==> src/rtl/cpu_dbg_pkg.sv <==
// cpu_dbg_pkg: shared debug-block state encodings and width helper
package cpu_dbg_pkg;
  typedef enum logic [1:0] {
    ST_IDLE  = 2'd0,
    ST_ARMED = 2'd1,
    ST_POST  = 2'd2,
    ST_DONE  = 2'd3
  } dbg_state_e;
  function automatic int clog2(input int n);
    int r;
    r = 0;
    while ((1 << r) < n) r++;
    return r;
  endfunction
endpackage

==> src/rtl/trace_ram.sv <==
// trace_ram: sample storage with synchronous write and asynchronous read
module trace_ram #(
  parameter int DEPTH = 16,
  parameter int W     = 128,
  parameter int AW    = 4
) (
  input  logic          clk,
  input  logic          we,
  input  logic [AW-1:0] waddr,
  input  logic [W-1:0]  wdata,
  input  logic [AW-1:0] raddr,
  output logic [W-1:0]  rdata
);
  logic [W-1:0] mem [DEPTH];
  // store one whole sample row per write
  always_ff @(posedge clk) if (we) mem[waddr] <= wdata;
  assign rdata = mem[raddr];
endmodule

==> src/rtl/cpu_trace_buffer.sv <==
// cpu_trace_buffer: pre/post-trigger execution trace capture with word-serial readout
module cpu_trace_buffer
  import cpu_dbg_pkg::*;
#(
  parameter int DATA_W    = 32,
  parameter int DEPTH     = 16,
  parameter int NCH       = 4,
  parameter int POST_TRIG = 8
) (
  input  logic                                    clk,
  input  logic                                    rst,
  input  logic                                    probe_valid,
  input  logic [NCH*DATA_W-1:0]                   probe_data,
  input  logic                                    arm,
  input  logic                                    trig_en,
  input  logic [DATA_W-1:0]                       trig_pc,
  input  logic                                    force_trig,
  output logic                                    rd_valid,
  input  logic                                    rd_ready,
  output logic [DATA_W-1:0]                       rd_data,
  output logic [(NCH > 1 ? clog2(NCH) : 1)-1:0]   rd_ch,
  output logic                                    rd_last,
  output logic [1:0]                              state,
  output logic [clog2(DEPTH+1)-1:0]               fill_count,
  output logic                                    overflow
);
  localparam int AW = clog2(DEPTH);
  localparam int CW = NCH > 1 ? clog2(NCH) : 1;
  localparam int FW = clog2(DEPTH + 1);
  localparam logic [FW-1:0] FULL    = FW'(DEPTH);
  localparam logic [CW-1:0] CH_LAST = CW'(NCH - 1);
  localparam logic [AW-1:0] PT      = AW'(POST_TRIG);
  dbg_state_e state_q, state_d;
  logic [AW-1:0] wr_ptr_q, wr_ptr_d, rd_ptr_q, rd_ptr_d, post_q, post_d;
  logic [CW-1:0] ch_q, ch_d;
  logic [FW-1:0] fill_q, fill_d;
  logic ovf_q, ovf_d, we, trig;
  logic [NCH*DATA_W-1:0] row;
  trace_ram #(.DEPTH(DEPTH), .W(NCH*DATA_W), .AW(AW)) u_ram (
    .clk   (clk),
    .we    (we),
    .waddr (wr_ptr_q),
    .wdata (probe_data),
    .raddr (rd_ptr_q),
    .rdata (row)
  );
  assign trig       = force_trig || (probe_valid && trig_en && probe_data[DATA_W-1:0] == trig_pc);
  assign rd_valid   = state_q == ST_DONE && fill_q != '0;
  assign rd_last    = rd_valid && ch_q == CH_LAST && rd_ptr_q == wr_ptr_q - AW'(1);
  assign rd_data    = rd_valid ? row[ch_q*DATA_W +: DATA_W] : '0;
  assign rd_ch      = rd_valid ? ch_q : '0;
  assign state      = state_q;
  assign fill_count = fill_q;
  assign overflow   = ovf_q;
  // capture/trigger/readout sequencing; readout pointer is seeded on every DONE entry
  always_comb begin
    state_d  = state_q;
    wr_ptr_d = wr_ptr_q;
    rd_ptr_d = rd_ptr_q;
    post_d   = post_q;
    ch_d     = ch_q;
    fill_d   = fill_q;
    ovf_d    = ovf_q;
    we       = 1'b0;
    case (state_q)
      ST_IDLE: if (arm) begin
        state_d  = ST_ARMED;
        fill_d   = '0;
        ovf_d    = 1'b0;
        wr_ptr_d = '0;
      end
      ST_ARMED, ST_POST: begin
        we = probe_valid;
        if (probe_valid) begin
          wr_ptr_d = wr_ptr_q + AW'(1);
          fill_d   = fill_q == FULL ? fill_q : fill_q + FW'(1);
          ovf_d    = ovf_q || fill_q == FULL;
        end
        if (state_q == ST_ARMED && trig) begin
          state_d = POST_TRIG == 0 ? ST_DONE : ST_POST;
          post_d  = PT;
        end else if (state_q == ST_POST && probe_valid) begin
          post_d  = post_q - AW'(1);
          state_d = post_q == AW'(1) ? ST_DONE : ST_POST;
        end
      end
      default: if (arm) begin
        state_d  = ST_ARMED;
        fill_d   = '0;
        ovf_d    = 1'b0;
        wr_ptr_d = '0;
      end else if (fill_q == '0) begin
        state_d = ST_IDLE;
      end else if (rd_ready) begin
        ch_d     = ch_q == CH_LAST ? '0 : ch_q + CW'(1);
        rd_ptr_d = ch_q == CH_LAST ? rd_ptr_q + AW'(1) : rd_ptr_q;
        state_d  = rd_last ? ST_IDLE : ST_DONE;
      end
    endcase
    if (state_d == ST_DONE && state_q != ST_DONE) begin
      rd_ptr_d = wr_ptr_d - fill_d[AW-1:0];
      ch_d     = '0;
    end
  end
  // state and pointer registers
  always_ff @(posedge clk) begin
    if (rst) begin
      state_q  <= ST_IDLE;
      wr_ptr_q <= '0;
      rd_ptr_q <= '0;
      post_q   <= '0;
      ch_q     <= '0;
      fill_q   <= '0;
      ovf_q    <= 1'b0;
    end else begin
      state_q  <= state_d;
      wr_ptr_q <= wr_ptr_d;
      rd_ptr_q <= rd_ptr_d;
      post_q   <= post_d;
      ch_q     <= ch_d;
      fill_q   <= fill_d;
      ovf_q    <= ovf_d;
    end
  end
endmodule

==> config.mk <==
export PLATFORM = asap7
export DESIGN_NAME = cpu_trace_buffer
export DESIGN_NICKNAME = d
export VERILOG_FILES = /design/src/rtl/cpu_dbg_pkg.sv /design/src/rtl/trace_ram.sv /design/src/rtl/cpu_trace_buffer.sv
export SDC_FILE = /design/constraint.sdc
export NUM_CORES = 2
export LEC_CHECK = 0
export ABC_AREA = 1
export BUFFER_PORTS_ARGS = -buffer_cell BUFx2_ASAP7_75t_R
export CAP_MARGIN = 20
export CORE_MARGIN = 2
export CORE_UTILIZATION = 35
export CORNER = TC
export DETAILED_ROUTE_END_ITERATION = 12
export PLACE_DENSITY = 0.54
export SYNTH_ARGS = -nofsm -noshare
export SYNTH_HDL_FRONTEND = slang
export SYNTH_SLANG_ARGS = --single-unit
==> constraint.sdc <==
# times in ps, capacitances in fF
create_clock -name clk -period 362 [get_ports clk]
set_input_delay 72.4 -clock clk [delete_from_list [all_inputs] [get_ports clk]]
set_output_delay 72.4 -clock clk [all_outputs]
set_load 2 [all_outputs]
==> asap7_excerpts/config.mk <==
# Excerpt of asap7/config.mk
# The design's config.mk overrides what is set with ?=.
export DONT_USE_CELLS          = *x1p*_ASAP7* *xp*_ASAP7*
export DONT_USE_CELLS          += SDF* ICG*
export IO_PLACER_H             ?= M4
export IO_PLACER_V             ?= M5
export MIN_ROUTING_LAYER       ?= M2
export MIN_CLK_ROUTING_LAYER   ?= M4
export MAX_ROUTING_LAYER       ?= M7
==> asap7_excerpts/tech.lef <==
# Excerpt of asap7/lef/asap7_tech_1x_201209.lef
LAYER M2
  TYPE ROUTING ;
  DIRECTION HORIZONTAL ;
  WIDTH 0.018 ;
  PITCH 0.045 0.036 ;
END M2
LAYER M3
  TYPE ROUTING ;
  DIRECTION VERTICAL ;
  PITCH 0.036 ;
  WIDTH 0.018 ;
END M3
LAYER M4
  TYPE ROUTING ;
  DIRECTION HORIZONTAL ;
  PITCH 0.048 ;
  WIDTH 0.024 ;
END M4
LAYER M5
  TYPE ROUTING ;
  DIRECTION VERTICAL ;
  PITCH 0.048 ;
  WIDTH 0.024 ;
END M5
LAYER M6
  TYPE ROUTING ;
  DIRECTION HORIZONTAL ;
  PITCH 0.064 ;
  WIDTH 0.032 ;
END M6
LAYER M7
  TYPE ROUTING ;
  DIRECTION VERTICAL ;
  PITCH 0.064 ;
  WIDTH 0.032 ;
  TYPE ROUTING ;
  DIRECTION VERTICAL ;
END M7
# Excerpt of asap7/lef/asap7sc7p5t_28_R_1x_220121a.lef
SITE asap7sc7p5t
  CLASS CORE ;
  SIZE 0.054 BY 0.270 ;
END asap7sc7p5t
==> asap7_excerpts/setRC.tcl <==
# Excerpt of asap7/setRC.tcl
# Resistance in kohm and capacitance in fF, per um of wire. Final timing uses extracted values instead.
set_layer_rc -layer M2 -resistance 4.62311E-02 -capacitance 1.84542E-01
set_layer_rc -layer M3 -resistance 3.63251E-02 -capacitance 1.53955E-01
set_layer_rc -layer M4 -resistance 2.03083E-02 -capacitance 1.89434E-01
set_layer_rc -layer M5 -resistance 1.93005E-02 -capacitance 1.71593E-01
set_layer_rc -layer M6 -resistance 1.18619E-02 -capacitance 1.76146E-01
set_layer_rc -layer M7 -resistance 1.25311E-02 -capacitance 1.47030E-01
set_wire_rc -signal -resistance 3.23151E-02 -capacitance 1.73323E-01
set_wire_rc -clock -resistance 5.13971E-02 -capacitance 1.44549E-01
==> asap7_excerpts/cells.lib <==
/* An excerpt, not the whole library; the values are those that the flow read. Cells: for some kinds
   of gate, the type with the most instances after synthesis. It also covers part of the worst setup
   path after layout. Some of that path's arcs have their delay table, with only the index points
   near the path's slews and loads. Of an arc's conditions, only those that set its delay on the
   path are kept. Further tables are examples, with their first few index points only. Units and
   nominal conditions, the same in each file, are given once. Other cells, attributes and tables are
   omitted. */
/* asap7/lib/NLDM/asap7sc7p5t_AO_RVT_TT_nldm_211120.lib.gz */
library (asap7sc7p5t_AO_RVT_TT_nldm_211120) {
  delay_model : table_lookup;
  capacitive_load_unit (1,ff);
  leakage_power_unit : "1pW";
  time_unit : "1ps";
  voltage_unit : "1V";
  input_threshold_pct_fall : 50;
  input_threshold_pct_rise : 50;
  nom_temperature : 25;
  nom_voltage : 0.7;
  output_threshold_pct_fall : 50;
  output_threshold_pct_rise : 50;
  slew_lower_threshold_pct_fall : 10;
  slew_lower_threshold_pct_rise : 10;
  slew_upper_threshold_pct_fall : 90;
  slew_upper_threshold_pct_rise : 90;
  operating_conditions (PVT_0P7V_25C) {
    process : 1;
    temperature : 25;
    voltage : 0.7;
  }
  lu_table_template (delay_template_7x7_x1) {
    variable_1 : input_net_transition;
    variable_2 : total_output_net_capacitance;
  }
  power_lut_template (power_template_7x7_x1) {
    variable_1 : input_transition_time;
    variable_2 : total_output_net_capacitance;
  }
  cell (AO21x1_ASAP7_75t_R) {
    area : 0.08748;
    leakage_power () {
      value : 121.333;
    }
    pin (Y) {
      direction : output;
      function : "(A1 * A2) + (B)";
      timing () {
        related_pin : "B";
        timing_sense : positive_unate;
        timing_type : combinational;
        when : "(!A1 * A2)";
        cell_fall (delay_template_7x7_x1) {
          index_1 ("10, 20");
          index_2 ("0.72, 1.44");
          values ( \
            "22.0584, 25.1099", \
            "24.6174, 27.6486" \
          );
        }
      }
      internal_power () {
        related_pin : "B";
        when : "(!A1 * !A2)";
        rise_power (power_template_7x7_x1) {
          index_1 ("5, 10");
          index_2 ("0.72, 1.44, 2.88");
          values ( \
            "0.101072, 0.105126, 0.108445", \
            "0.096912, 0.100737, 0.104178" \
          );
        }
      }
    }
    pin (A1) {
      direction : input;
      capacitance : 0.556025;
      rise_capacitance : 0.556025;
      fall_capacitance : 0.547479;
    }
    pin (A2) {
      direction : input;
      capacitance : 0.57002;
      rise_capacitance : 0.57002;
      fall_capacitance : 0.56961;
    }
    pin (B) {
      direction : input;
      capacitance : 0.570737;
      rise_capacitance : 0.56451;
      fall_capacitance : 0.570737;
    }
  }
}
/* asap7/lib/NLDM/asap7sc7p5t_INVBUF_RVT_TT_nldm_220122.lib.gz */
library (asap7sc7p5t_INVBUF_RVT_TT_nldm_211120) {
  lu_table_template (delay_template_7x7_x1) {
    variable_1 : input_net_transition;
    variable_2 : total_output_net_capacitance;
  }
  cell (BUFx3_ASAP7_75t_R) {
    area : 0.08748;
    pin (Y) {
      direction : output;
      function : "A";
      timing () {
        related_pin : "A";
        timing_sense : positive_unate;
        timing_type : combinational;
        cell_rise (delay_template_7x7_x1) {
          index_1 ("10, 20, 40, 80");
          index_2 ("1.44, 2.88, 5.76");
          values ( \
            "17.108, 19.5031, 23.7218", \
            "20.3993, 22.7706, 26.961", \
            "25.6271, 28.069, 32.3295", \
            "32.6833, 35.2581, 39.5581" \
          );
        }
      }
    }
    pin (A) {
      direction : input;
      capacitance : 0.62959;
      rise_capacitance : 0.62959;
      fall_capacitance : 0.629566;
    }
  }
}
/* asap7/lib/NLDM/asap7sc7p5t_OA_RVT_TT_nldm_211120.lib.gz */
library (asap7sc7p5t_OA_RVT_TT_nldm_211120) {
  power_lut_template (power_template_7x7_x1) {
    variable_1 : input_transition_time;
    variable_2 : total_output_net_capacitance;
  }
  cell (OA21x2_ASAP7_75t_R) {
    area : 0.10206;
    leakage_power () {
      value : 177.822;
    }
    pin (Y) {
      direction : output;
      function : "(A1 * B) + (A2 * B)";
      internal_power () {
        related_pin : "B";
        when : "(!A1 * A2)";
        rise_power (power_template_7x7_x1) {
          index_1 ("5, 10, 20");
          index_2 ("1.44, 2.88");
          values ( \
            "0.171632, 0.179926", \
            "0.167973, 0.176017", \
            "0.163838, 0.167562" \
          );
        }
      }
    }
    pin (A1) {
      direction : input;
      capacitance : 0.554684;
      rise_capacitance : 0.547145;
      fall_capacitance : 0.554684;
    }
    pin (A2) {
      direction : input;
      capacitance : 0.584891;
      rise_capacitance : 0.583924;
      fall_capacitance : 0.584891;
    }
    pin (B) {
      direction : input;
      capacitance : 0.572654;
      rise_capacitance : 0.572654;
      fall_capacitance : 0.565111;
    }
  }
}
/* asap7/lib/NLDM/asap7sc7p5t_SEQ_RVT_TT_nldm_220123.lib */
library (asap7sc7p5t_SEQ_RVT_TT_nldm_220123) {
  lu_table_template (delay_template_7x7) {
    variable_1 : input_net_transition;
    variable_2 : total_output_net_capacitance;
  }
  cell (DFFHQNx3_ASAP7_75t_R) {
    area : 0.32076;
    pin (QN) {
      direction : output;
      function : "IQN";
      timing () {
        related_pin : "CLK";
        timing_sense : non_unate;
        timing_type : rising_edge;
        cell_fall (delay_template_7x7) {
          index_1 ("10, 20");
          index_2 ("5.76, 11.52");
          values ( \
            "80.1993, 92.085", \
            "83.527, 95.4134" \
          );
        }
      }
    }
    pin (CLK) {
      direction : input;
      capacitance : 0.475262;
      rise_capacitance : 0.475262;
      fall_capacitance : 0.474992;
    }
    pin (D) {
      direction : input;
      capacitance : 0.55868;
      rise_capacitance : 0.55868;
      fall_capacitance : 0.555974;
    }
    ff (IQN,IQNN) {
      clocked_on : "CLK";
      next_state : "!D";
    }
  }
}
/* asap7/lib/NLDM/asap7sc7p5t_SIMPLE_RVT_TT_nldm_211120.lib.gz */
library (asap7sc7p5t_SIMPLE_RVT_TT_nldm_211120) {
  lu_table_template (delay_template_7x7_x1) {
    variable_1 : input_net_transition;
    variable_2 : total_output_net_capacitance;
  }
  cell (NAND2x1_ASAP7_75t_R) {
    area : 0.08748;
    leakage_power () {
      value : 91.2355;
    }
    pin (Y) {
      direction : output;
      function : "(!A) + (!B)";
      timing () {
        related_pin : "A";
        timing_sense : negative_unate;
        timing_type : combinational;
        cell_rise (delay_template_7x7_x1) {
          index_1 ("10, 20");
          index_2 ("0.72, 1.44");
          values ( \
            "12.0925, 15.154", \
            "15.7507, 18.7545" \
          );
        }
      }
    }
    pin (A) {
      direction : input;
      capacitance : 0.990183;
      rise_capacitance : 0.990183;
      fall_capacitance : 0.953971;
    }
    pin (B) {
      direction : input;
      capacitance : 0.990331;
      rise_capacitance : 0.988843;
      fall_capacitance : 0.990331;
    }
  }
  cell (NOR2x1_ASAP7_75t_R) {
    area : 0.08748;
    pin (Y) {
      direction : output;
      function : "(!A * !B)";
      timing () {
        related_pin : "A";
        timing_sense : negative_unate;
        timing_type : combinational;
        cell_fall (delay_template_7x7_x1) {
          index_1 ("10, 20, 40, 80");
          index_2 ("1.44, 2.88, 5.76");
          values ( \
            "12.9493, 17.715, 27.2421", \
            "16.4268, 21.2972, 30.6636", \
            "21.9899, 28.065, 37.7846", \
            "29.4085, 37.7984, 50.833" \
          );
        }
      }
    }
    pin (A) {
      direction : input;
      capacitance : 1.00136;
      rise_capacitance : 0.963743;
      fall_capacitance : 1.00136;
    }
    pin (B) {
      direction : input;
      capacitance : 1.01718;
      rise_capacitance : 1.01718;
      fall_capacitance : 1.01471;
    }
  }
}
### Use of the excerpt's cells after synthesis

Instances and area
* AO21x1: number 2371, area of all instances 207.415 um2
* NAND2x1: number 2222, area of all instances 194.381 um2
* OA21x2: number 2095, area of all instances 213.816 um2
* NOR2x1: number 249, area of all instances 21.783 um2
* BUFx3: number 181, area of all instances 15.834 um2
* types not in the excerpt (30): number 3589, area of all instances 750.826 um2
* all cells: number 10707, area of all instances 1404.054 um2

### Worst setup path after layout, arc by arc

With extracted wires. A load is pins plus wire; the timer also models wire resistance, so a delay can differ from the table's value at that load.

* path type: register to output
* clock arrival at the launching flip-flop: 123.9 ps

Arc by arc
* DFFHQNx3: pins CLK->QN, edge in and out rise->fall, input wire delay 0.0 ps, input slew 16.1 ps, load 10.92 fF, cell delay 92.5 ps, arrival at the output 216.4 ps
* BUFx4f: pins A->Y, edge in and out fall->fall, input wire delay 0.8 ps, input slew 54.2 ps, load 17.56 fF, cell delay 40.2 ps, arrival at the output 257.4 ps
* BUFx10: pins A->Y, edge in and out fall->fall, input wire delay 12.0 ps, input slew 53.7 ps, load 40.52 fF, cell delay 43.3 ps, arrival at the output 312.6 ps
* AO21x1: pins A2->Y, edge in and out fall->fall, input wire delay 24.4 ps, input slew 84.5 ps, load 0.64 fF, cell delay 35.3 ps, arrival at the output 372.3 ps
* AO21x1: pins B->Y, edge in and out fall->fall, input wire delay 0.0 ps, input slew 11.2 ps, load 1.13 fF, cell delay 24.1 ps, arrival at the output 396.4 ps
* NAND2x1: pins A->Y, edge in and out fall->rise, input wire delay 0.1 ps, input slew 12.9 ps, load 1.12 fF, cell delay 14.8 ps, arrival at the output 411.3 ps
* NAND2x1: pins B->Y, edge in and out rise->fall, input wire delay 0.1 ps, input slew 17.1 ps, load 0.62 fF, cell delay 9.2 ps, arrival at the output 420.7 ps
* AO21x1: pins A2->Y, edge in and out fall->fall, input wire delay 0.0 ps, input slew 14.6 ps, load 1.18 fF, cell delay 23.6 ps, arrival at the output 444.3 ps
* AOI21x1: pins A2->Y, edge in and out fall->rise, input wire delay 0.1 ps, input slew 14.8 ps, load 1.13 fF, cell delay 14.5 ps, arrival at the output 458.9 ps
* NOR2x1: pins A->Y, edge in and out rise->fall, input wire delay 0.1 ps, input slew 20.5 ps, load 2.93 fF, cell delay 21.3 ps, arrival at the output 480.3 ps
* AOI21x1: pins A1->Y, edge in and out fall->rise, input wire delay 1.0 ps, input slew 33.2 ps, load 2.95 fF, cell delay 25.5 ps, arrival at the output 506.7 ps
* BUFx3: pins A->Y, edge in and out rise->rise, input wire delay 0.8 ps, input slew 37.1 ps, load 2.41 fF, cell delay 26.4 ps, arrival at the output 533.9 ps

* arrival time: 534.2 ps
* data required time: 289.6 ps
* setup slack: -244.6 ps

==> flow_metrics.env <==
export IMPL_required_ps=290
export IMPL_htree_levels=3
export IMPL_synth_cell_types=35
export IMPL_drv_cap=0
export IMPL_setup_viol=1496
export IMPL_grt_setup_unrepaired="yes"
export IMPL_synth_cell_area_sq_um=1400
export IMPL_routabilityCongestion=0.575
export IMPL_vias=101000
export IMPL_start_util=0.353
export IMPL_die_h_um=67.3
export IMPL_grt_overflow=0
export IMPL_post_place_cells=11400
export IMPL_fp_coreArea_sq_um=3980
export IMPL_m2_length_mm=17.0
export IMPL_clkLatencyLatePin_ps=129
export IMPL_fmax_mhz=1650
export IMPL_root_buffer="BUFx16f"
export IMPL_drt_iter0_markers=1722
export IMPL_grt_pass1_vias=87200
export IMPL_boundaryPins=211
export IMPL_whs_endpoint="u_ram.mem[7][13]"
export IMPL_hold_viol=0
export IMPL_synth_top_area_share=0.431
export IMPL_arrival_ps=534
export IMPL_grt_start_max_net_pins=60
export IMPL_synthArstFlopShare=0
export IMPL_ys_ff_latch=2074
export IMPL_ant_nets=0
export IMPL_antennaDiodeCount=0
export IMPL_dr_pass1_iters=5
export IMPL_synth_avg_cell_area_sq_um=0.131
export IMPL_synth_xor_area_frac=0.00525
export IMPL_grt_use_total=0.0989
export IMPL_final_nets=11400
export IMPL_totalWireLength_mm=40.1
export IMPL_yosysWarnings=1
export IMPL_die_w_um=67.3
export IMPL_cts_num_sinks=2074
export IMPL_period_needed_ps=607
export IMPL_cts_tree="built"
export IMPL_grt_pass1_wl_mm=55.9
export IMPL_area_delta_synth_final_pct=12.5
export IMPL_critPathKind="register to output port"
export IMPL_wl_m3_mm=18.8
export IMPL_synth_top_area_cell="DFFHQNx1"
export IMPL_cts_path_max_buffers=4
export IMPL_layout_cells_non_filler=12100
export IMPL_maxSlewHeadroom=0.375
export IMPL_cts_buffers=118
export IMPL_vdd_ir_drop_worst_mv=5.20
export IMPL_timing_hold_ws_ps=25.0
export IMPL_rows=233
export IMPL_synth_common_cells="AO21x1, NAND2x1, OA21x2"
export IMPL_fin_ws_ps=-245
export IMPL_portBuffers=210
export IMPL_yosys_top_cells_area="DFFHQNx1, OA21x2, AO21x1"
export IMPL_power_density_nw_per_um2=10100
export IMPL_slew_viol_final=0
export IMPL_fillerInstances=18200
export IMPL_power_leakage_nw=1890
export IMPL_clock_skew_ps=14.2
export IMPL_whs_path_depth=4
export IMPL_syn_inst=10700
export IMPL_cp_max_fo=51
export IMPL_dieArea_sq_um=4530
export IMPL_rr_worst_depth=14
export IMPL_clk_pin_slew_ps=19
export IMPL_synth_comb_area_leader="compound AO/OA/AOI/OAI gates"
export IMPL_synth_nets=10900
export IMPL_drive_above_1_share=0.359
export IMPL_synthFlopType="DFFHQNx1"
export IMPL_worstSetupEndpointType="output port"
export IMPL_reg2reg_from="fill_count[0]"
export IMPL_synth_compound_area_frac=0.334
export IMPL_synthSimpleGateAreaFrac=0.165
export IMPL_viasPerCell=8.41
export IMPL_worst_pin_slew_ps=200
export IMPL_ys_seq_area_frac=0.431
export IMPL_min_period_over_period=1.68
export IMPL_violations="setup timing"
export IMPL_hold_class="primary input to register"
export IMPL_wire_per_inst_um=3.33
export IMPL_m4_wirelength_mm=3.52
export IMPL_drc_errors=0
export IMPL_rrSetupSlack_ps=-41
export IMPL_crit_path_start_kind="register"
export IMPL_status="complete, but fails checks"
export IMPL_synth_most_common_cell="AO21x1"
export IMPL_dp_hpwl_mm=26.2
export IMPL_synth_fa_ha_area_frac=0.000145
export IMPL_min_from="probe_data[13]"
how the worst max path moves through the flow:
stage | slack (ps) | to | start
after global routing | -265 | rd_data[27] | register
after global placement | -121 | rd_data[9] | register
after CTS | -253 | rd_data[15] | register
final | -245 | rd_data[0] | register
after floorplan | 2 | rd_data[27] | register
after detailed placement | -117 | rd_data[9] | register
per-layer routing:
metal | GRT usage | vias to the layer above | share of wire
M1 | - | 37200 | -
M2 | 0.252 | 58500 | 0.42
M3 | 0.195 | 5299 | 0.47
M4 | 0.0197 | 403 | 0.088
M5 | 0.0138 | 2 | 0.020
M6 | 0 | 0 | 0
M7 | 0 | - | 0
registers in the layout, indices dropped and copies added, names as in the netlist, named ones only:
register,cells
ch_q,2
fill_count,5
overflow,1
post_q,4
rd_ptr_q,4
state,2
u_ram.mem,2048
wr_ptr_q,4
where the power goes:
group | leakage, nW | internal (mW) | switching, mW | total, mW
Clock | 101 | 3.78 | 2.52 | 6.30
Sequential | 443 | 7.43 | 0.259 | 7.69
Combinational | 1350 | 1.13 | 0.857 | 1.98
worst max-delay path: stages, from the launching register on:
cell and delay, ps:
DFFHQNx3 92, BUFx4f 40, BUFx10 43, AO21x1 35
AO21x1 24, NAND2x1 15, NAND2x1 9, AO21x1 24
AOI21x1 15, NOR2x1 21, AOI21x1 25, BUFx3 26
through the flow:
stage	TNS, ps	util	power [mW]	setup WS, ps	cell area (sq um)
6_report	-27784	0.397	16.0	-245	1580
5_1_grt	-49054	0.397	16.3	-265	1580
4_1_cts	-39651	0.391	16.0	-253	1560
3_5_place_dp	-9973	0.365	9.81	-117	1450
3_3_place_gp	-10266	0.365	9.80	-121	1450
2_1_floorplan	0	-	9.46	2.23	1400
cells by family (layout without fill, tap and decap cells):
logic type	after synthesis	in the layout
AOI/OAI and AO/OA	4850	4850
xor gates and xnor gates	46	46
adders and majority gates	1	1
buffers and inverters	1102	1749
DFF	2074	2074
and+or+nand+nor	2634	2634
cells in the final DEF, fill, tap and decap left out, types with 6 or more instances in the layout:
master	Yosys	routed
BUFx24	0	118
AND3x1	9	9
BUFx4	4	18
AND4x1	8	8
AOI21x1	204	204
BUFx16f	0	16
BUFx12f	0	121
NOR2x2	2	21
NOR2x1	249	230
OA21x2	2095	2095
BUFx4f	0	53
NAND2x2	17	58
BUFx10	0	36
AOI221x1	24	24
NAND2x1	2222	2181
AND2x2	109	109
INVx1	34	29
BUFx6f	107	382
OA22x2	7	7
XNOR2x2	35	35
OAI21x1	120	120
AO21x1	2371	2369
XOR2x2	11	11
DFFHQNx1	2074	2067
OAI22x1	22	22
INVx3	2	14
BUFx3	181	442
BUFx2	767	497
AOI211x1	6	6
BUFx8	0	7
what timing repair did:
action | CTS | global route
pin swaps | 47 | 71
hold endpoints to repair | 2073 | 0
setup endpoints to repair | 1191 | 1971
setup buffers | 40 | 58
gates cloned | 13 | 41
resized for setup | 210 | 218
hold buffers | 292 | 0
final cells by class:
type / count / area, sq um / area share
clock buffers: 195 / 61.8 / 0.0392
clock inverters: 19 / 2.68 / 0.00170
inverters: 40 / 2.61 / 0.00165
multi-input cells: 7531 / 713 / 0.451
flip-flops and latches: 2074 / 605 / 0.383
well taps: 701 / 20.4 / 0.0129
repair buffers: 1495 / 174 / 0.110
(Power assumes the default switching activity.)
